$ cat config.mk
export PLATFORM = asap7
export DESIGN_NAME = trivium_stream_decrypt
export DESIGN_NICKNAME = d
export VERILOG_FILES = /design/src/rtl/trivium_pkg.sv /design/src/rtl/trivium_stream_decrypt_ks_packer.sv /design/src/rtl/trivium_stream_decrypt.sv
export SDC_FILE = /design/constraint.sdc
export NUM_CORES = 1
export LEC_CHECK = 0
export ABC_AREA = 1
export BUFFER_PORTS_ARGS = -buffer_cell BUFx2_ASAP7_75t_R
export CAP_MARGIN = 25
export CORE_MARGIN = 2
export CORE_UTILIZATION = 50
export CORNER = WC
export CTS_BUF_LIST = BUFx16f_ASAP7_75t_R
export DETAILED_ROUTE_END_ITERATION = 12
export HOLD_SLACK_MARGIN = 12.0
export PLACE_DENSITY = 0.75
export SLEW_MARGIN = 20
export SYNTH_ARGS = -nofsm -noshare
export SYNTH_HDL_FRONTEND = slang
export SYNTH_SLANG_ARGS = --single-unit
$ cat constraint.sdc
# times in ps, capacitances in fF
create_clock -name clk -period 502 [get_ports clk]
set_input_delay 100.4 -clock clk [delete_from_list [all_inputs] [get_ports clk]]
set_output_delay 100.4 -clock clk [all_outputs]
set_load 5 [all_outputs]
$ cat src/rtl/trivium_pkg.sv
// Shared constants and the receive-side state encoding for the Trivium stream path.
package trivium_pkg;

  localparam int TRIVIUM_STATE_BITS = 288;
  localparam int TRIVIUM_WARMUP     = 4 * TRIVIUM_STATE_BITS;
  localparam int DEF_DATA_W         = 8;
  localparam int DEF_CNT_W          = 11;

  typedef enum logic [1:0] {
    WARMUP = 2'd0,
    FILL   = 2'd1,
    HOLD   = 2'd2
  } dec_state_e;

endpackage

$ cat src/rtl/trivium_stream_decrypt_ks_packer.sv
// Packs serial keystream bits LSB-first into a word; flags a full word until it is consumed.
module ks_packer
  import trivium_pkg::*;
#(
  parameter int DATA_W = DEF_DATA_W
) (
  input  logic              clk,
  input  logic              rst_n,
  input  logic              shift_en,
  input  logic              bit_in,
  input  logic              consume,
  output logic [DATA_W-1:0] word,
  output logic              last,
  output logic              done
);

  localparam int IDX_W = (DATA_W > 1) ? $clog2(DATA_W) : 1;
  localparam logic [IDX_W-1:0] LAST_IDX = IDX_W'(DATA_W - 1);

  logic [DATA_W-1:0] sr_q, sr_d;
  logic [IDX_W-1:0]  cnt_q, cnt_d;
  logic              done_q, done_d;

  always_ff @(posedge clk or negedge rst_n) begin
    if (!rst_n) begin
      sr_q   <= '0;
      cnt_q  <= '0;
      done_q <= 1'b0;
    end else begin
      sr_q   <= sr_d;
      cnt_q  <= cnt_d;
      done_q <= done_d;
    end
  end

  always_comb begin
    sr_d   = sr_q;
    cnt_d  = cnt_q;
    done_d = done_q;
    last   = shift_en && (cnt_q == LAST_IDX);
    if (consume) done_d = 1'b0;
    if (shift_en) begin
      sr_d[cnt_q] = bit_in;
      cnt_d       = last ? '0 : cnt_q + 1'b1;
      if (last) done_d = 1'b1;
    end
  end

  assign word = sr_q;
  assign done = done_q;

endmodule

$ cat src/rtl/trivium_stream_decrypt.sv
// Throttles the Trivium core, discards its warm-up output, and XORs packed keystream
// words onto a ciphertext valid/ready stream.
module trivium_stream_decrypt
  import trivium_pkg::*;
#(
  parameter int DATA_W        = DEF_DATA_W,
  parameter int WARMUP_CYCLES = TRIVIUM_WARMUP,
  parameter int CNT_W         = DEF_CNT_W
) (
  input  logic              clk,
  input  logic              rst_n,
  input  logic              ks_bit,
  output logic              ks_en,
  input  logic [DATA_W-1:0] ct_data,
  input  logic              ct_valid,
  output logic              ct_ready,
  output logic [DATA_W-1:0] pt_data,
  output logic              pt_valid,
  input  logic              pt_ready,
  output logic              warm_done
);

  localparam logic [CNT_W-1:0] WARM_LAST = CNT_W'(WARMUP_CYCLES - 1);

  dec_state_e        state_q, state_d;
  logic              ks_en_q, ks_en_d;
  logic [CNT_W-1:0]  warm_cnt_q, warm_cnt_d;
  logic              warm_done_q, warm_done_d;
  logic [DATA_W-1:0] pt_data_q, pt_data_d;
  logic              pt_valid_q, pt_valid_d;

  logic              accept;
  logic              ks_shift;
  logic              ks_last;
  logic              ks_done;
  logic [DATA_W-1:0] ks_word;

  ks_packer #(.DATA_W(DATA_W)) u_packer (
    .clk      (clk),
    .rst_n    (rst_n),
    .shift_en (ks_shift),
    .bit_in   (ks_bit),
    .consume  (accept),
    .word     (ks_word),
    .last     (ks_last),
    .done     (ks_done)
  );

  // ks_en is registered so it reads 0 throughout reset and rises on the first edge after release.
  always_ff @(posedge clk or negedge rst_n) begin
    if (!rst_n) begin
      state_q     <= WARMUP;
      ks_en_q     <= 1'b0;
      warm_cnt_q  <= '0;
      warm_done_q <= 1'b0;
      pt_data_q   <= '0;
      pt_valid_q  <= 1'b0;
    end else begin
      state_q     <= state_d;
      ks_en_q     <= ks_en_d;
      warm_cnt_q  <= warm_cnt_d;
      warm_done_q <= warm_done_d;
      pt_data_q   <= pt_data_d;
      pt_valid_q  <= pt_valid_d;
    end
  end

  always_comb begin
    state_d = state_q;
    case (state_q)
      WARMUP:  if (ks_en_q && (warm_cnt_q == WARM_LAST)) state_d = FILL;
      FILL:    if (ks_last) state_d = HOLD;
      HOLD:    if (accept) state_d = FILL;
      default: state_d = WARMUP;
    endcase
  end

  always_comb begin
    ct_ready    = (state_q == HOLD) && ks_done && (!pt_valid_q || pt_ready);
    accept      = ct_valid && ct_ready;
    ks_shift    = (state_q == FILL) && ks_en_q;
    ks_en_d     = (state_d != HOLD);
    warm_cnt_d  = warm_cnt_q;
    warm_done_d = warm_done_q;
    if ((state_q == WARMUP) && ks_en_q) begin
      if (warm_cnt_q == WARM_LAST) warm_done_d = 1'b1;
      else                         warm_cnt_d  = warm_cnt_q + 1'b1;
    end
    pt_data_d  = pt_data_q;
    pt_valid_d = pt_valid_q;
    if (accept) begin
      pt_data_d  = ct_data ^ ks_word;
      pt_valid_d = 1'b1;
    end else if (pt_ready) begin
      pt_valid_d = 1'b0;
    end
  end

  assign ks_en     = ks_en_q;
  assign pt_data   = pt_data_q;
  assign pt_valid  = pt_valid_q;
  assign warm_done = warm_done_q;

endmodule
; ---- After elaboration in Yosys (flattened, before gate mapping)
; Cells that the tools add are included.
[totals]
n_memories = 0
out_inout_bits = 12
romBits = 0
ramBits = 0
wordCells = 47
input_bits = 13
ff_bits = 36
latch_bits = 0
[classes]
div = 0
eq_ne = 5
n_addsub = 2
multipliers = 0
mux = 13
reduce_logical = 14
n_bitwise = 2
shift = 0
n_lt_le_gt_ge = 2
[ops]
columns = operator, n
row1 = 11-bit by 1-bit adder with 11-bit output (second input constant), 1
row2 = 11-bit equality test (second input constant), 1
row3 = 8-bit bitwise mux, 1
row4 = 1-bit logical AND, 8
row5 = 8-bit bitwise XOR, 1
row6 = 1-bit 2-to-1 mux, 6
row7 = 2-bit 2-to-1 mux, 3
row8 = 2-bit one-hot mux with 3 select lines, 1
row9 = 3-bit by 4-bit less-than comparator with 1-bit output (second input constant), 1
row10 = 2-bit AND reduction, 2
row11 = 3-bit by 1-bit adder with 3-bit output (second input constant), 1
row12 = 1-bit demux with 3-bit select, 1
row13 = 3-bit equality test (second input constant), 1
row14 = 3-bit by 1-bit >= comparator with 1-bit output (second input constant), 1
row15 = 3-bit 2-to-1 mux, 1
row16 = 2-bit by 1-bit equality test with 1-bit output (second input constant), 1
row17 = 2-bit equality test (second input constant), 1
row18 = 2-bit zero test, 1
row19 = 2-bit != test (second input constant), 1
row20 = 2-bit nonzero test, 1
row21 = 1-bit zero test, 1
row22 = 1-bit logical OR, 1
row23 = 1-bit inverter, 1

; ---- Depth between registers and ports, before layout
; Gate-level depths: netlist of run 1.
[logic_depth]
ltp_word = 7
ltp_mapped = 8
mapped_depth_nobuf = 8

; ---- Modules after synthesis
; From an unflattened synthesis of run 1, not the netlist that was laid out.
[hier_totals]
hier_cells = 208
hier_area_um2 = 30.837
[modules_own_cells]
columns = mod, area_each_um2, cells_each, n_inst
row1 = trivium_stream_decrypt, 19.260, 129, 1
row2 = ks_packer, 11.577, 79, 1

; ---- Least setup slack after synthesis of run 1
; Ideal clock, no wire load.
[synth_timing]
path_kind = register -> register
startpoint = register warm_cnt_q[0]
endpoint = register warm_cnt_q[9]
setup_slack_ps = 109.0
arrival_ps = 359.7
path_stages_with_launch = 7
setup_ps = 33.3
t_required_ps = 468.7
cell_sequence = DFFASRHQNx1 NOR2x2 NAND3x1 OAI21x1 INVx5 NAND2x1 AND2x4
[synth_between]
elab_chain_len = 3
word_cells_on_any_way = 4
cone_classes = add/sub (1) / eq/ne (1) / bitwise (1) / reduce/logical (1)
[synth_lines]
columns = item, line
row1 = "start, declared", trivium_stream_decrypt.sv:27  ; logic [CNT_W-1:0] warm_cnt_q, warm_cnt_d;
row2 = "start signal, assigned", trivium_stream_decrypt.sv:61  ; warm_cnt_q <= warm_cnt_d;
row3 = branches (longest 3 deep; another with 11-bit by 1-bit adder with 11-bit output), n/a
; Parallel ways; which one is timed is not known.
; A chain may end at the register's enable or synchronous reset.

; ---- Worst setup path in the final report of run 1
[layout_timing]
startpoint = register state_q[1]
endpoint = output ct_ready
[layout_between]
elab_chain_len = 3
[layout_lines]
columns = item, line
row1 = "start, declared", trivium_stream_decrypt.sv:25  ; dec_state_e state_q, state_d;
row2 = "start signal, assigned", trivium_stream_decrypt.sv:59  ; state_q <= state_d;
row3 = 2-bit equality test, trivium_stream_decrypt.sv:79  ; ct_ready = (state_q == HOLD) && ks_done && (!pt_valid_q || pt_ready);
row4 = 1-bit logical AND (2 in series), trivium_stream_decrypt.sv:79
row5 = "end, declared", trivium_stream_decrypt.sv:16  ; output logic ct_ready,
; No other way between the ends.

==> results by group, run 1 <==
Status
  – Status: finished, final reports clean

Synthesis
  – Yosys cell types: 25
  – Synth Flop Type: DFFASRHQNx1
  – Cell count after synthesis: ~190
  – FF+latch count, synth: 36
  – Sequential element share of the synthesized area: between 40% and 50%
  – Synthesized area: 27.7 sq um
  – Avg Inst Size Synth: between 0.1 and 0.15 sq um
  – YS warnings: 1
  – Asr flop ratio synth: 100%

STA
  – Minimum clock period: 444 ps
  – Max Slew Vio Count: 0
  – Worst slew margin: between 40 and 50%
  – Worst-Margin Slew: 173 ps
  – Setup tns final: 0 ps
  – Fin crit share: 88.4%
  – Clock skew: 3.57 ps
  – RSZ-0062 raised after global routing: false
  – Final hold violation count: 0
  – # setup viols final: 0
  – Highest clock rate: 2250 MHz

Setup path
  – CP Data Arrival Time: between 300 and 400 ps
  – Max incr delay on CP: between 100 and 150 ps
  – Worst Setup Path Type: register to output pin
  – Slowest stage cell, crit path: DFFASRHQNx1
  – Worst EP required: between 400 and 500 ps
  – Crit path max fanout: 10
  – Startpoint type of the worst setup path: register
  – CP cell instances: NOR2x1 > AND3x1 > BUFx2
  – CP endpoint kind: output pin

Clock network
  – CTS tree: built
  – PostCTS Resize Cnt: 0
  – Reg clk slew, reported paths: roughly 14 ps
  – H-tree depth: 2
  – Setup Buffers After CTS: 0
  – Root Driver: BUFx16f
  – Post-CTS Hold Buffers: 0
  – Total clock sinks: 36
  – Clock latency on the worst-skew pair: 55 ps
  – CTS Buf Count: 5
  – Max Root-Sink Buffers: 2

Route
  – M4 routed WL: 31 microns
  – Initial DRC count: 48
  – M3 Routed Length: 178 microns
  – 1st-pass router iterations: 4
  – Post-DRT Antenna Nets: 0
  – DRC violations left: 0
  – Wire length on M2: approximately 180 microns
  – Routed via count: about 1700
  – Routed WL: around 410 microns
  – Via density per instance: 5.48
  – WL per Instance: 1.36 microns

GRT
  – Largest net degree at the start of global routing: 37
  – Number of global-route vias before repair: around 1500
  – First-pass GRT wire length: between 600 and 700 microns
  – Gr usage total: around 3.9%
  – GR Overflow Total: 0

Finish
  – Util after Layout: 66.6%
  – Synthesis-to-finish area growth: 24.0%
  – ANT cells: 0
  – Final nets: 264
  – Share of cells above drive strength 1: about a quarter

Flow run
  – Max cap viols: 0

Die
  – Die height: between 10 and 15 microns
  – Starting Density: 53.7%
  – Full die area: 131 sq um
  – CORE AREA: a little over 50 sq um
  – Die width: ~11 microns
  – Top Ports: 25
  – Row Count: 26

Power and ir drop
  – Leakage: between 300 and 400 nW
  – VDD IR-drop max: ~0.0032 V
  – Pwr dens: around 11000 nW/um^2
  – Total power draw: approximately 0.37 mW

Placement
  – Routability Congestion: between 0.5 and 0.6
  – Final HPWL DP: around 330 microns
  – Buffers added on ports: 24

Hold path
  – Hold WC Path Type: input port to async pin
## synth_stat cells (3+ instances only)
cell type | n | share of area (%)
OA21x2 | 3 | 1.1
XNOR2x2 | 9 | 5.2
AO21x1 | 17 | 5.4
NAND2x2 | 3 | 1.6
NAND2x1 | 15 | 4.7
DFFASRHQNx1 | 36 | 49
AOI21x1 | 7 | 3.0
NOR2x1 | 28 | 8.9
AND3x1 | 11 | 3.5
OAI21x1 | 5 | 2.1
NAND3x1 | 3 | 1.7
XOR2x2 | 3 | 1.7
INVx1 | 23 | 3.6
NOR2x2 | 3 | 1.6
AND2x2 | 6 | 1.9
## sequential cells by signal (all words and copies together) (netlist names)
signal and cells:
warm_cnt_q 11, pt_data 8, u_packer.word 8, u_packer.cnt_q 3, state_q 2, ks_en 1, pt_valid 1, u_packer.done 1
warm_done 1
## per-stage QoR
stage,worst slack (ps),hold slack (ps),area (sq um),cells
floorplan,109,72.2,29.2,221
CTS,57.4,82.5,34.0,302
global placement,93.3,83.2,32.2,294
detailed placement,85.5,82.4,32.2,294
finish,58.1,44.9,34.3,304
global route,45.0,45.1,34.3,304
## critical path: cells and delay by family (launching register included)
family | cells | cell delay (ps)
buffers and inverters | 1 | 65
DFF | 1 | 105
and+or+nand+nor | 2 | 115
## logic make-up after synthesis
kind of cell / share of synthesized area [%]
compound gates: 11.5
xor+xnor: 6.95
buf+inv: 5.58
flops: 49.3
other cells: 0.158
simple gates: 26.4
## path summary, 6_finish.rpt
check / startpoint / endpoint / slack (ps) / cells past startpoint
hold / removal: rst_n / u_packer.cnt_q[1]$_DFFE_PN0P_ / 45 / 1
max in group asynchronous: rst_n / u_packer.word[0]$_DFFE_PN0P_ / 341 / 3
setup reg to reg: warm_cnt_q[0]$_DFFE_PN0P_ / warm_cnt_q[9]$_DFFE_PN0P_ / 82 / 7
hold reg to reg: warm_done$_DFFE_PN0P_ / warm_done$_DFFE_PN0P_ / 82 / 1
min in group clk: warm_done$_DFFE_PN0P_ / warm_done$_DFFE_PN0P_ / 82 / 1
setup / recovery: state_q[1]$_DFF_PN0_ / ct_ready / 58 / 3
## power by group
| group | leakage, nW | switching [mW] | total, mW | internal (mW) |
|---|---|---|---|---|
| sequential | 82.5 | 0.0250 | 0.130 | 0.105 |
| clock | 36.8 | 0.0257 | 0.0802 | 0.0545 |
| combinational | 211 | 0.0870 | 0.157 | 0.0699 |
| total | 330 | 0.138 | 0.367 | 0.229 |
## cell usage in the layout (no fill, tap or decap)
master / synthesis / routed
AND2x2: 6 / 6
AND2x4: 2 / 2
AND3x1: 11 / 11
AO21x1: 17 / 17
AOI21x1: 7 / 7
BUFx10: 0 / 1
BUFx16f: 0 / 5
BUFx2: 1 / 24
BUFx6f: 0 / 1
DFFASRHQNx1: 36 / 36
INVx1: 23 / 25
INVx2: 2 / 3
INVx3: 1 / 1
INVx5: 1 / 1
NAND2x1: 15 / 15
NAND2x2: 3 / 3
NAND3x1: 3 / 3
NOR2x1: 28 / 28
NOR2x2: 3 / 3
NOR3x1: 1 / 1
OA21x2: 3 / 3
OAI21x1: 5 / 5
OR2x2: 2 / 2
OR3x1: 1 / 1
TIEHIx1: 1 / 36
XNOR2x2: 9 / 9
XOR2x2: 3 / 3
## final cells by class
cell class	instances	area, sq um
fillers	271	17.2
tie cells	36	1.57
clock inverters	3	0.146
flip-flops and latches	36	13.6
well taps	52	1.52
repair buffers	26	2.10
inverters	27	1.30
multi-input cells	119	12.4
clock buffers	5	1.60
## metal layers
layer	track usage, %	vias up	share of wire [%]
M7	0	-	0
M6	0	0	0
M5	1.69	0	4.4
M4	1.55	14	7.5
M3	6.61	73	43
M2	9.62	912	44
M1	-	668	-
Power figures use the tool's default switching activity.
==> run 2, diff against run 1 <==
--- a/config.mk
+++ b/config.mk
@@ -14,8 +14,9 @@
 export CTS_BUF_LIST = BUFx16f_ASAP7_75t_R
 export DETAILED_ROUTE_END_ITERATION = 12
 export HOLD_SLACK_MARGIN = 12.0
+export MAX_ROUTING_LAYER = M5
 export PLACE_DENSITY = 0.75
-export SLEW_MARGIN = 20
+export SLEW_MARGIN = 25
 export SYNTH_ARGS = -nofsm -noshare
 export SYNTH_HDL_FRONTEND = slang
 export SYNTH_SLANG_ARGS = --single-unit
==> run 2 against run 1 <==
Wire length increased by 0.49%. Final area decreased by 0.98%. Clock skew decreased by 1.0 ps. First-iteration DRC count decreased by 44%. Register-to-register slack about the same. Clock power about the same. Global-route usage increased by 1.4 points. Critical endpoint unchanged. Largest power group unchanged. Highest routed layer unchanged.
==> results by group, run 2 (same netlist as run 1, synthesis figures left out) <==
Clock network
  – PostCTS Resize Cnt: 0 (unchanged)
  – CTS Buf Count: 5 (unchanged)
  – Post-CTS Hold Buffers: 0 (unchanged)
  – Root Driver: BUFx16f
  – Setup Buffers After CTS: 0 (unchanged)
  – CTS tree: built
  – Reg clk slew, reported paths: 14 ps (about the same)
  – Total clock sinks: 36 (unchanged)
  – H-tree depth: 2 (unchanged)
  – Max Root-Sink Buffers: 2 (unchanged)
  – Clock latency on the worst-skew pair: 54 ps (about the same)

GRT
  – Largest net degree at the start of global routing: 37 (unchanged)
  – GR Overflow Total: 0 (unchanged)
  – Gr usage total: 5.39% (+1.4 points)
  – Number of global-route vias before repair: 1544 (+1.6%)
  – First-pass GRT wire length: 718 microns (+3.3%)

STA
  – Minimum clock period: 444 ps (-0.113 ps)
  – Max Slew Vio Count: 0 (unchanged)
  – Worst-Margin Slew: 174 ps (+0.776 ps)
  – # setup viols final: 0 (unchanged)
  – Highest clock rate: 2250 MHz (about the same)
  – Post-route worst setup slack: 58.2 ps (+0.113 ps)
  – RSZ-0062 raised after global routing: false
  – Fin crit share: 88.4% (about the same)
  – Worst slew margin: 45.8% (-0.24 points)
  – Final hold violation count: 0 (unchanged)
  – Clock skew: 2.57 ps (-0.996 ps)
  – Setup tns final: 0 ps (unchanged)

Power and ir drop
  – VDD IR-drop max: 0.00326 V (+3.2%)
  – Power share of the clock group: 21.9% (about the same)
  – Seq pwr share: 35.5% (about the same)
  – Comb power frac: 42.6% (-0.2 points)
  – Internal power: 0.229 mW (-0.20%)
  – Total power draw: 0.367 mW (about the same)
  – Pwr dens: 10800 nW/um^2 (+0.94%)
  – Psw: 0.138 mW (+0.22%)
  – Sw Ratio: 37.6% (+0.099 points)
  – Leakage: 323 nW (-2.0%)

Route
  – Via density per instance: 5.50 (+0.30%)
  – Routed via count: 1661 (-0.36%)
  – WL per Instance: 1.37 microns (+1.2%)
  – Initial DRC count: 27 (-44%)
  – Routed WL: 414 microns (+0.49%)
  – DRC violations left: 0 (unchanged)
  – Post-DRT Antenna Nets: 0 (unchanged)
  – 1st-pass router iterations: 3 (-1)

Finish
  – Reg with most FFs: warm_cnt_q
  – Post-route non-filler standard cell count: 302 (-0.66%)
  – Share of cells above drive strength 1: 26.0% (-0.59 points)
  – Max reg flops: 11 (unchanged)
  – Synthesis-to-finish area growth: 22.8%
  – ANT cells: 0 (unchanged)
  – Final nets: 262 (-0.76%)
  – Commonest non-fill, non-tap cells in the layout: DFFASRHQNx1 (36), TIEHIx1 (36), NOR2x1 (28)

Setup path
  – Worst EP required: 402 ps (about the same)
  – Crit path max fanout: 10 (unchanged)
  – CP endpoint kind: output pin
  – CP Data Arrival Time: 343 ps (about the same)
  – Startpoint type of the worst setup path: register
  – Worst Setup Path Type: register to output pin

Die
  – Die width: 11.4 microns (unchanged)
  – Die height: 11.4 microns (unchanged)
  – Top Ports: 25 (unchanged)
  – Row Count: 26 (unchanged)
  – Full die area: 131 sq um (unchanged)
  – CORE AREA: 51.6 sq um (unchanged)
  – Starting Density: 53.7% (unchanged)

Status
  – Status: finished, final reports clean

Placement
  – Final HPWL DP: 331 microns (+0.73%)
  – DP Cell Count: 294 (unchanged)
  – Buffers added on ports: 24 (unchanged)
  – Routability Congestion: 0.568 (+6.5%)
  – Place WS: 86.2 ps (+0.675 ps)

Hold path
  – Hold WC Path Type: input port to async pin

Flow run
  – Max cap viols: 0 (unchanged)
==> run 2: cell types whose count changed in the layout (fill, tap and decap cells not counted) <==
cell	delta
BUFx6f	-1
BUFx10	-1
BUFx2	-1
BUFx3	+1
==> run 2: through the flow <==
| step | utilization (%) | instance area [sq um] | hold slack, ps |
|---|---|---|---|
| 2_1_floorplan | - | 29.2 | 72.2 |
| 3_3_place_gp | 62.5 | 32.2 | 83.2 |
| 3_5_place_dp | 62.5 | 32.2 | 84.9 |
| 4_1_cts | 65.9 | 34.0 | 84.9 |
| 5_1_grt | 65.9 | 34.0 | 75.9 |
| 6_report | 65.9 | 34.0 | 71.7 |
==> run 2: routing by layer <==
layer  global-route usage (%)  vias to the layer above  routed length (microns)
M1                          -                      664                        -
M2                       9.59                      912                      178
M3                       7.14                       68                      187
M4                       1.94                       17                       29
M5                       1.75                        0                       19
M6                          -                        0                        0
M7                          -                        -                        0
==> run 2: path summary, 6_finish.rpt <==
check                                           from                       endpoint  slack (ps)  cells past startpoint
min reg2reg                    warm_done$_DFFE_PN0P_          warm_done$_DFFE_PN0P_          85                      1
max                             state_q[1]$_DFF_PN0_                       ct_ready          58                      3
min in group clk               warm_done$_DFFE_PN0P_          warm_done$_DFFE_PN0P_          85                      1
min                                            rst_n  u_packer.cnt_q[1]$_DFFE_PN0P_          72                      1
max in group asynchronous                      rst_n         pt_data[2]$_DFFE_PN0P_         393                      1
max reg2reg                warm_cnt_q[0]$_DFFE_PN0P_      warm_cnt_q[9]$_DFFE_PN0P_          82                      6
==> run 2: critical path, cell delays in order, from the launching register on <==
cell and delay [ps]:
DFFASRHQNx1 105, NOR2x1 34, AND3x1 83, BUFx2 65
==> run 2: final cells by class <==
class	instances	area (sq um)
timing repair buffer	24	1.76
tap	52	1.52
fill	284	17.6
clock buffer	5	1.60
clock inverter	3	0.146
tie	36	1.57
sequential	36	13.6
multi-input combinational	119	12.4
inverter	27	1.30
==> run 2: power by group through the flow <==
| stage | Sequential [mW] | Combinational [mW] | Clock, mW |
|---|---|---|---|
| 6_report | 0.130 | 0.156 | 0.0804 |
| 5_1_grt | 0.132 | 0.165 | 0.0836 |
| 4_1_cts | 0.130 | 0.157 | 0.0810 |
| 3_5_place_dp | 0.131 | 0.157 | 0 |
| 3_3_place_gp | 0.130 | 0.155 | 0 |
| 2_1_floorplan | 0.128 | 0.137 | 0 |
==> run 3, diff against run 2 <==
--- a/config.mk
+++ b/config.mk
@@ -6,9 +6,8 @@
 export NUM_CORES = 1
 export LEC_CHECK = 0
 export ABC_AREA = 1
-export BUFFER_PORTS_ARGS = -buffer_cell BUFx2_ASAP7_75t_R
+export BUFFER_PORTS_ARGS = -buffer_cell BUFx4_ASAP7_75t_R
 export CAP_MARGIN = 25
-export CORE_MARGIN = 2
 export CORE_UTILIZATION = 50
 export CORNER = WC
 export CTS_BUF_LIST = BUFx16f_ASAP7_75t_R
==> run 3 against run 2 <==
Combinational power grew 4%. Critical path depth grew 3. Non-clock buffer count is 1 higher. Largest cell class unchanged. Highest routed layer unchanged.
==> results by group, run 3 (same netlist as run 1, synthesis figures left out) <==
GRT
  – GR Overflow Total: 0 (unchanged)
  – Number of global-route vias before repair: 1545 (+0.065%)
  – First-pass GRT wire length: 694 microns (-3.3%)
  – Largest net degree at the start of global routing: 37 (unchanged)
  – Gr usage total: 8.04% (+2.6 points)

Power and ir drop
  – Total power draw: 0.374 mW (+1.9%)
  – Power share of the clock group: 21.9% (about the same)
  – Leakage: 349 nW (+7.9%)
  – Internal power: 0.235 mW (+2.6%)
  – Psw: 0.139 mW (+0.74%)
  – VDD IR-drop max: 0.00276 V (-15%)
  – Sw Ratio: 37.2% (-0.43 points)
  – Comb power frac: 43.3% (+0.7 points)
  – Seq pwr share: 34.8% (-0.7 points)
  – Pwr dens: 10700 nW/um^2 (-0.55%)

Clock network
  – Setup Buffers After CTS: 0 (unchanged)
  – CTS Buf Count: 5 (unchanged)
  – PostCTS Resize Cnt: 0 (unchanged)
  – H-tree depth: 2 (unchanged)
  – Reg clk slew, reported paths: 14 ps (about the same)
  – Root Driver: BUFx16f
  – Max Root-Sink Buffers: 2 (unchanged)
  – CTS tree: built
  – Total clock sinks: 36 (unchanged)
  – Post-CTS Hold Buffers: 0 (unchanged)
  – Clock latency on the worst-skew pair: 55 ps (about the same)

Setup path
  – Worst EP required: 525 ps (+123 ps)
  – R2r worst-path depth: 6 (unchanged)
  – Crit path max fanout: 9 (-1)
  – CP endpoint kind: register
  – Worst Setup Path Type: register to register
  – CP Data Arrival Time: 438 ps (+94 ps)
  – Startpoint type of the worst setup path: register

Route
  – DRC violations left: 0 (unchanged)
  – Routed WL: 408 microns (-1.4%)
  – 1st-pass router iterations: 5 (+2)
  – Post-DRT Antenna Nets: 0 (unchanged)
  – WL per Instance: 1.34 microns (-2.4%)
  – Via density per instance: 5.48 (-0.33%)
  – Initial DRC count: 19 (-30%)
  – Routed via count: 1672 (+0.66%)

Finish
  – Final nets: 263 (+0.38%)
  – Post-route cell area: 34.8 sq um (+2.5%)
  – Max reg flops: 11 (unchanged)
  – Fillcell total: 291 (+2.5%)
  – Share of cells above drive strength 1: 27.1% (+1.1 points)
  – Reg with most FFs: warm_cnt_q
  – Commonest non-fill, non-tap cells in the layout: DFFASRHQNx1 (36), TIEHIx1 (36), NOR2x1 (28)
  – Util after Layout: 64.6% (-1.3 points)
  – Synthesis-to-finish area growth: 25.9%
  – ANT cells: 0 (unchanged)

Status
  – Status: finished, final reports clean

STA
  – Worst slew margin: 46.1% (+0.33 points)
  – RSZ-0062 raised after global routing: false
  – Highest clock rate: 2410 MHz (+6.9%)
  – Max Slew Vio Count: 0 (unchanged)
  – Setup tns final: 0 ps (unchanged)
  – # setup viols final: 0 (unchanged)
  – Clock skew: 2.99 ps (+0.417 ps)
  – Fin crit share: 82.7% (-5.7 points)
  – Final hold violation count: 0 (unchanged)
  – Worst-Margin Slew: 172 ps (-1.05 ps)
  – Minimum clock period: 415 ps (-28.7 ps)

Die
  – Die height: 9.44 microns (-17%)
  – Row Count: 27 (+3.8%)
  – Starting Density: 51.3% (-2.4 points)
  – CORE AREA: 53.9 sq um (+4.6%)
  – Top Ports: 25 (unchanged)
  – Die width: 9.44 microns (-17%)
  – Full die area: 89.1 sq um (-32%)

Placement
  – Final HPWL DP: 316 microns (-4.4%)
  – DP Area: 33.1 sq um (+2.6%)
  – Buffers added on ports: 24 (unchanged)
  – Routability Congestion: 0.536 (-5.6%)

Hold path
  – Hold WC Path Type: input port to async pin

Flow run
  – Max cap viols: 0 (unchanged)
## run 3: worst max-delay path: stages, from the launching register on
cell and delay (ps):
DFFASRHQNx1 114, NOR2x2 39, NAND3x1 26, OAI21x1 88, INVx5 48, NAND2x1 34
AND2x4 32
## run 3: path summary, 6_finish.rpt
| check | startpoint | to | slack (ps) |
|---|---|---|---|
| min reg2reg | warm_done$_DFFE_PN0P_ | warm_done$_DFFE_PN0P_ | 86 |
| max | warm_cnt_q[0]$_DFFE_PN0P_ | warm_cnt_q[9]$_DFFE_PN0P_ | 87 |
| min | rst_n | warm_cnt_q[0]$_DFFE_PN0P_ | 74 |
| min in group clk | warm_done$_DFFE_PN0P_ | warm_done$_DFFE_PN0P_ | 86 |
| max in group asynchronous | rst_n | warm_done$_DFFE_PN0P_ | 399 |
| max reg2reg | warm_cnt_q[0]$_DFFE_PN0P_ | warm_cnt_q[9]$_DFFE_PN0P_ | 87 |
## run 3: metal layers
layer / wire (microns) / track usage [%] / vias to the layer above
M5: 15 / 2.85 / 0
M2: 173 / 15.0 / 919
M6: 0 / - / 0
M1: - / - / 666
M7: 0 / - / -
M3: 184 / 10.8 / 68
M4: 34 / 1.94 / 19
## run 3: through the flow
step	worst slack [ps]	hold slack, ps	cells
6_report	86.9	73.5	305
5_1_grt	70.8	76.8	305
4_1_cts	85.7	74.7	305
3_5_place_dp	90.5	86.3	297
3_3_place_gp	93.9	86.0	297
2_1_floorplan	109	72.2	221
## run 3: area by class of cell
type | count | area [sq um] | area share [%]
Clock buffer | 5 | 1.60 | 4.60
Inverter | 27 | 1.30 | 3.73
Tie cell | 36 | 1.57 | 4.52
Clock inverter | 3 | 0.175 | 0.502
Multi-Input combinational cell | 119 | 12.4 | 35.7
Tap cell | 54 | 1.57 | 4.52
Sequential cell | 36 | 13.6 | 39.2
Timing Repair Buffer | 25 | 2.52 | 7.24
## run 3: power by group through the flow
stage	clock (mW)	combinational (mW)	sequential, mW
finish	0.0818	0.162	0.130
global route	0.0844	0.169	0.132
detailed placement	0	0.162	0.131
CTS	0.0826	0.163	0.130
global placement	0	0.161	0.130
floorplan	0	0.137	0.128
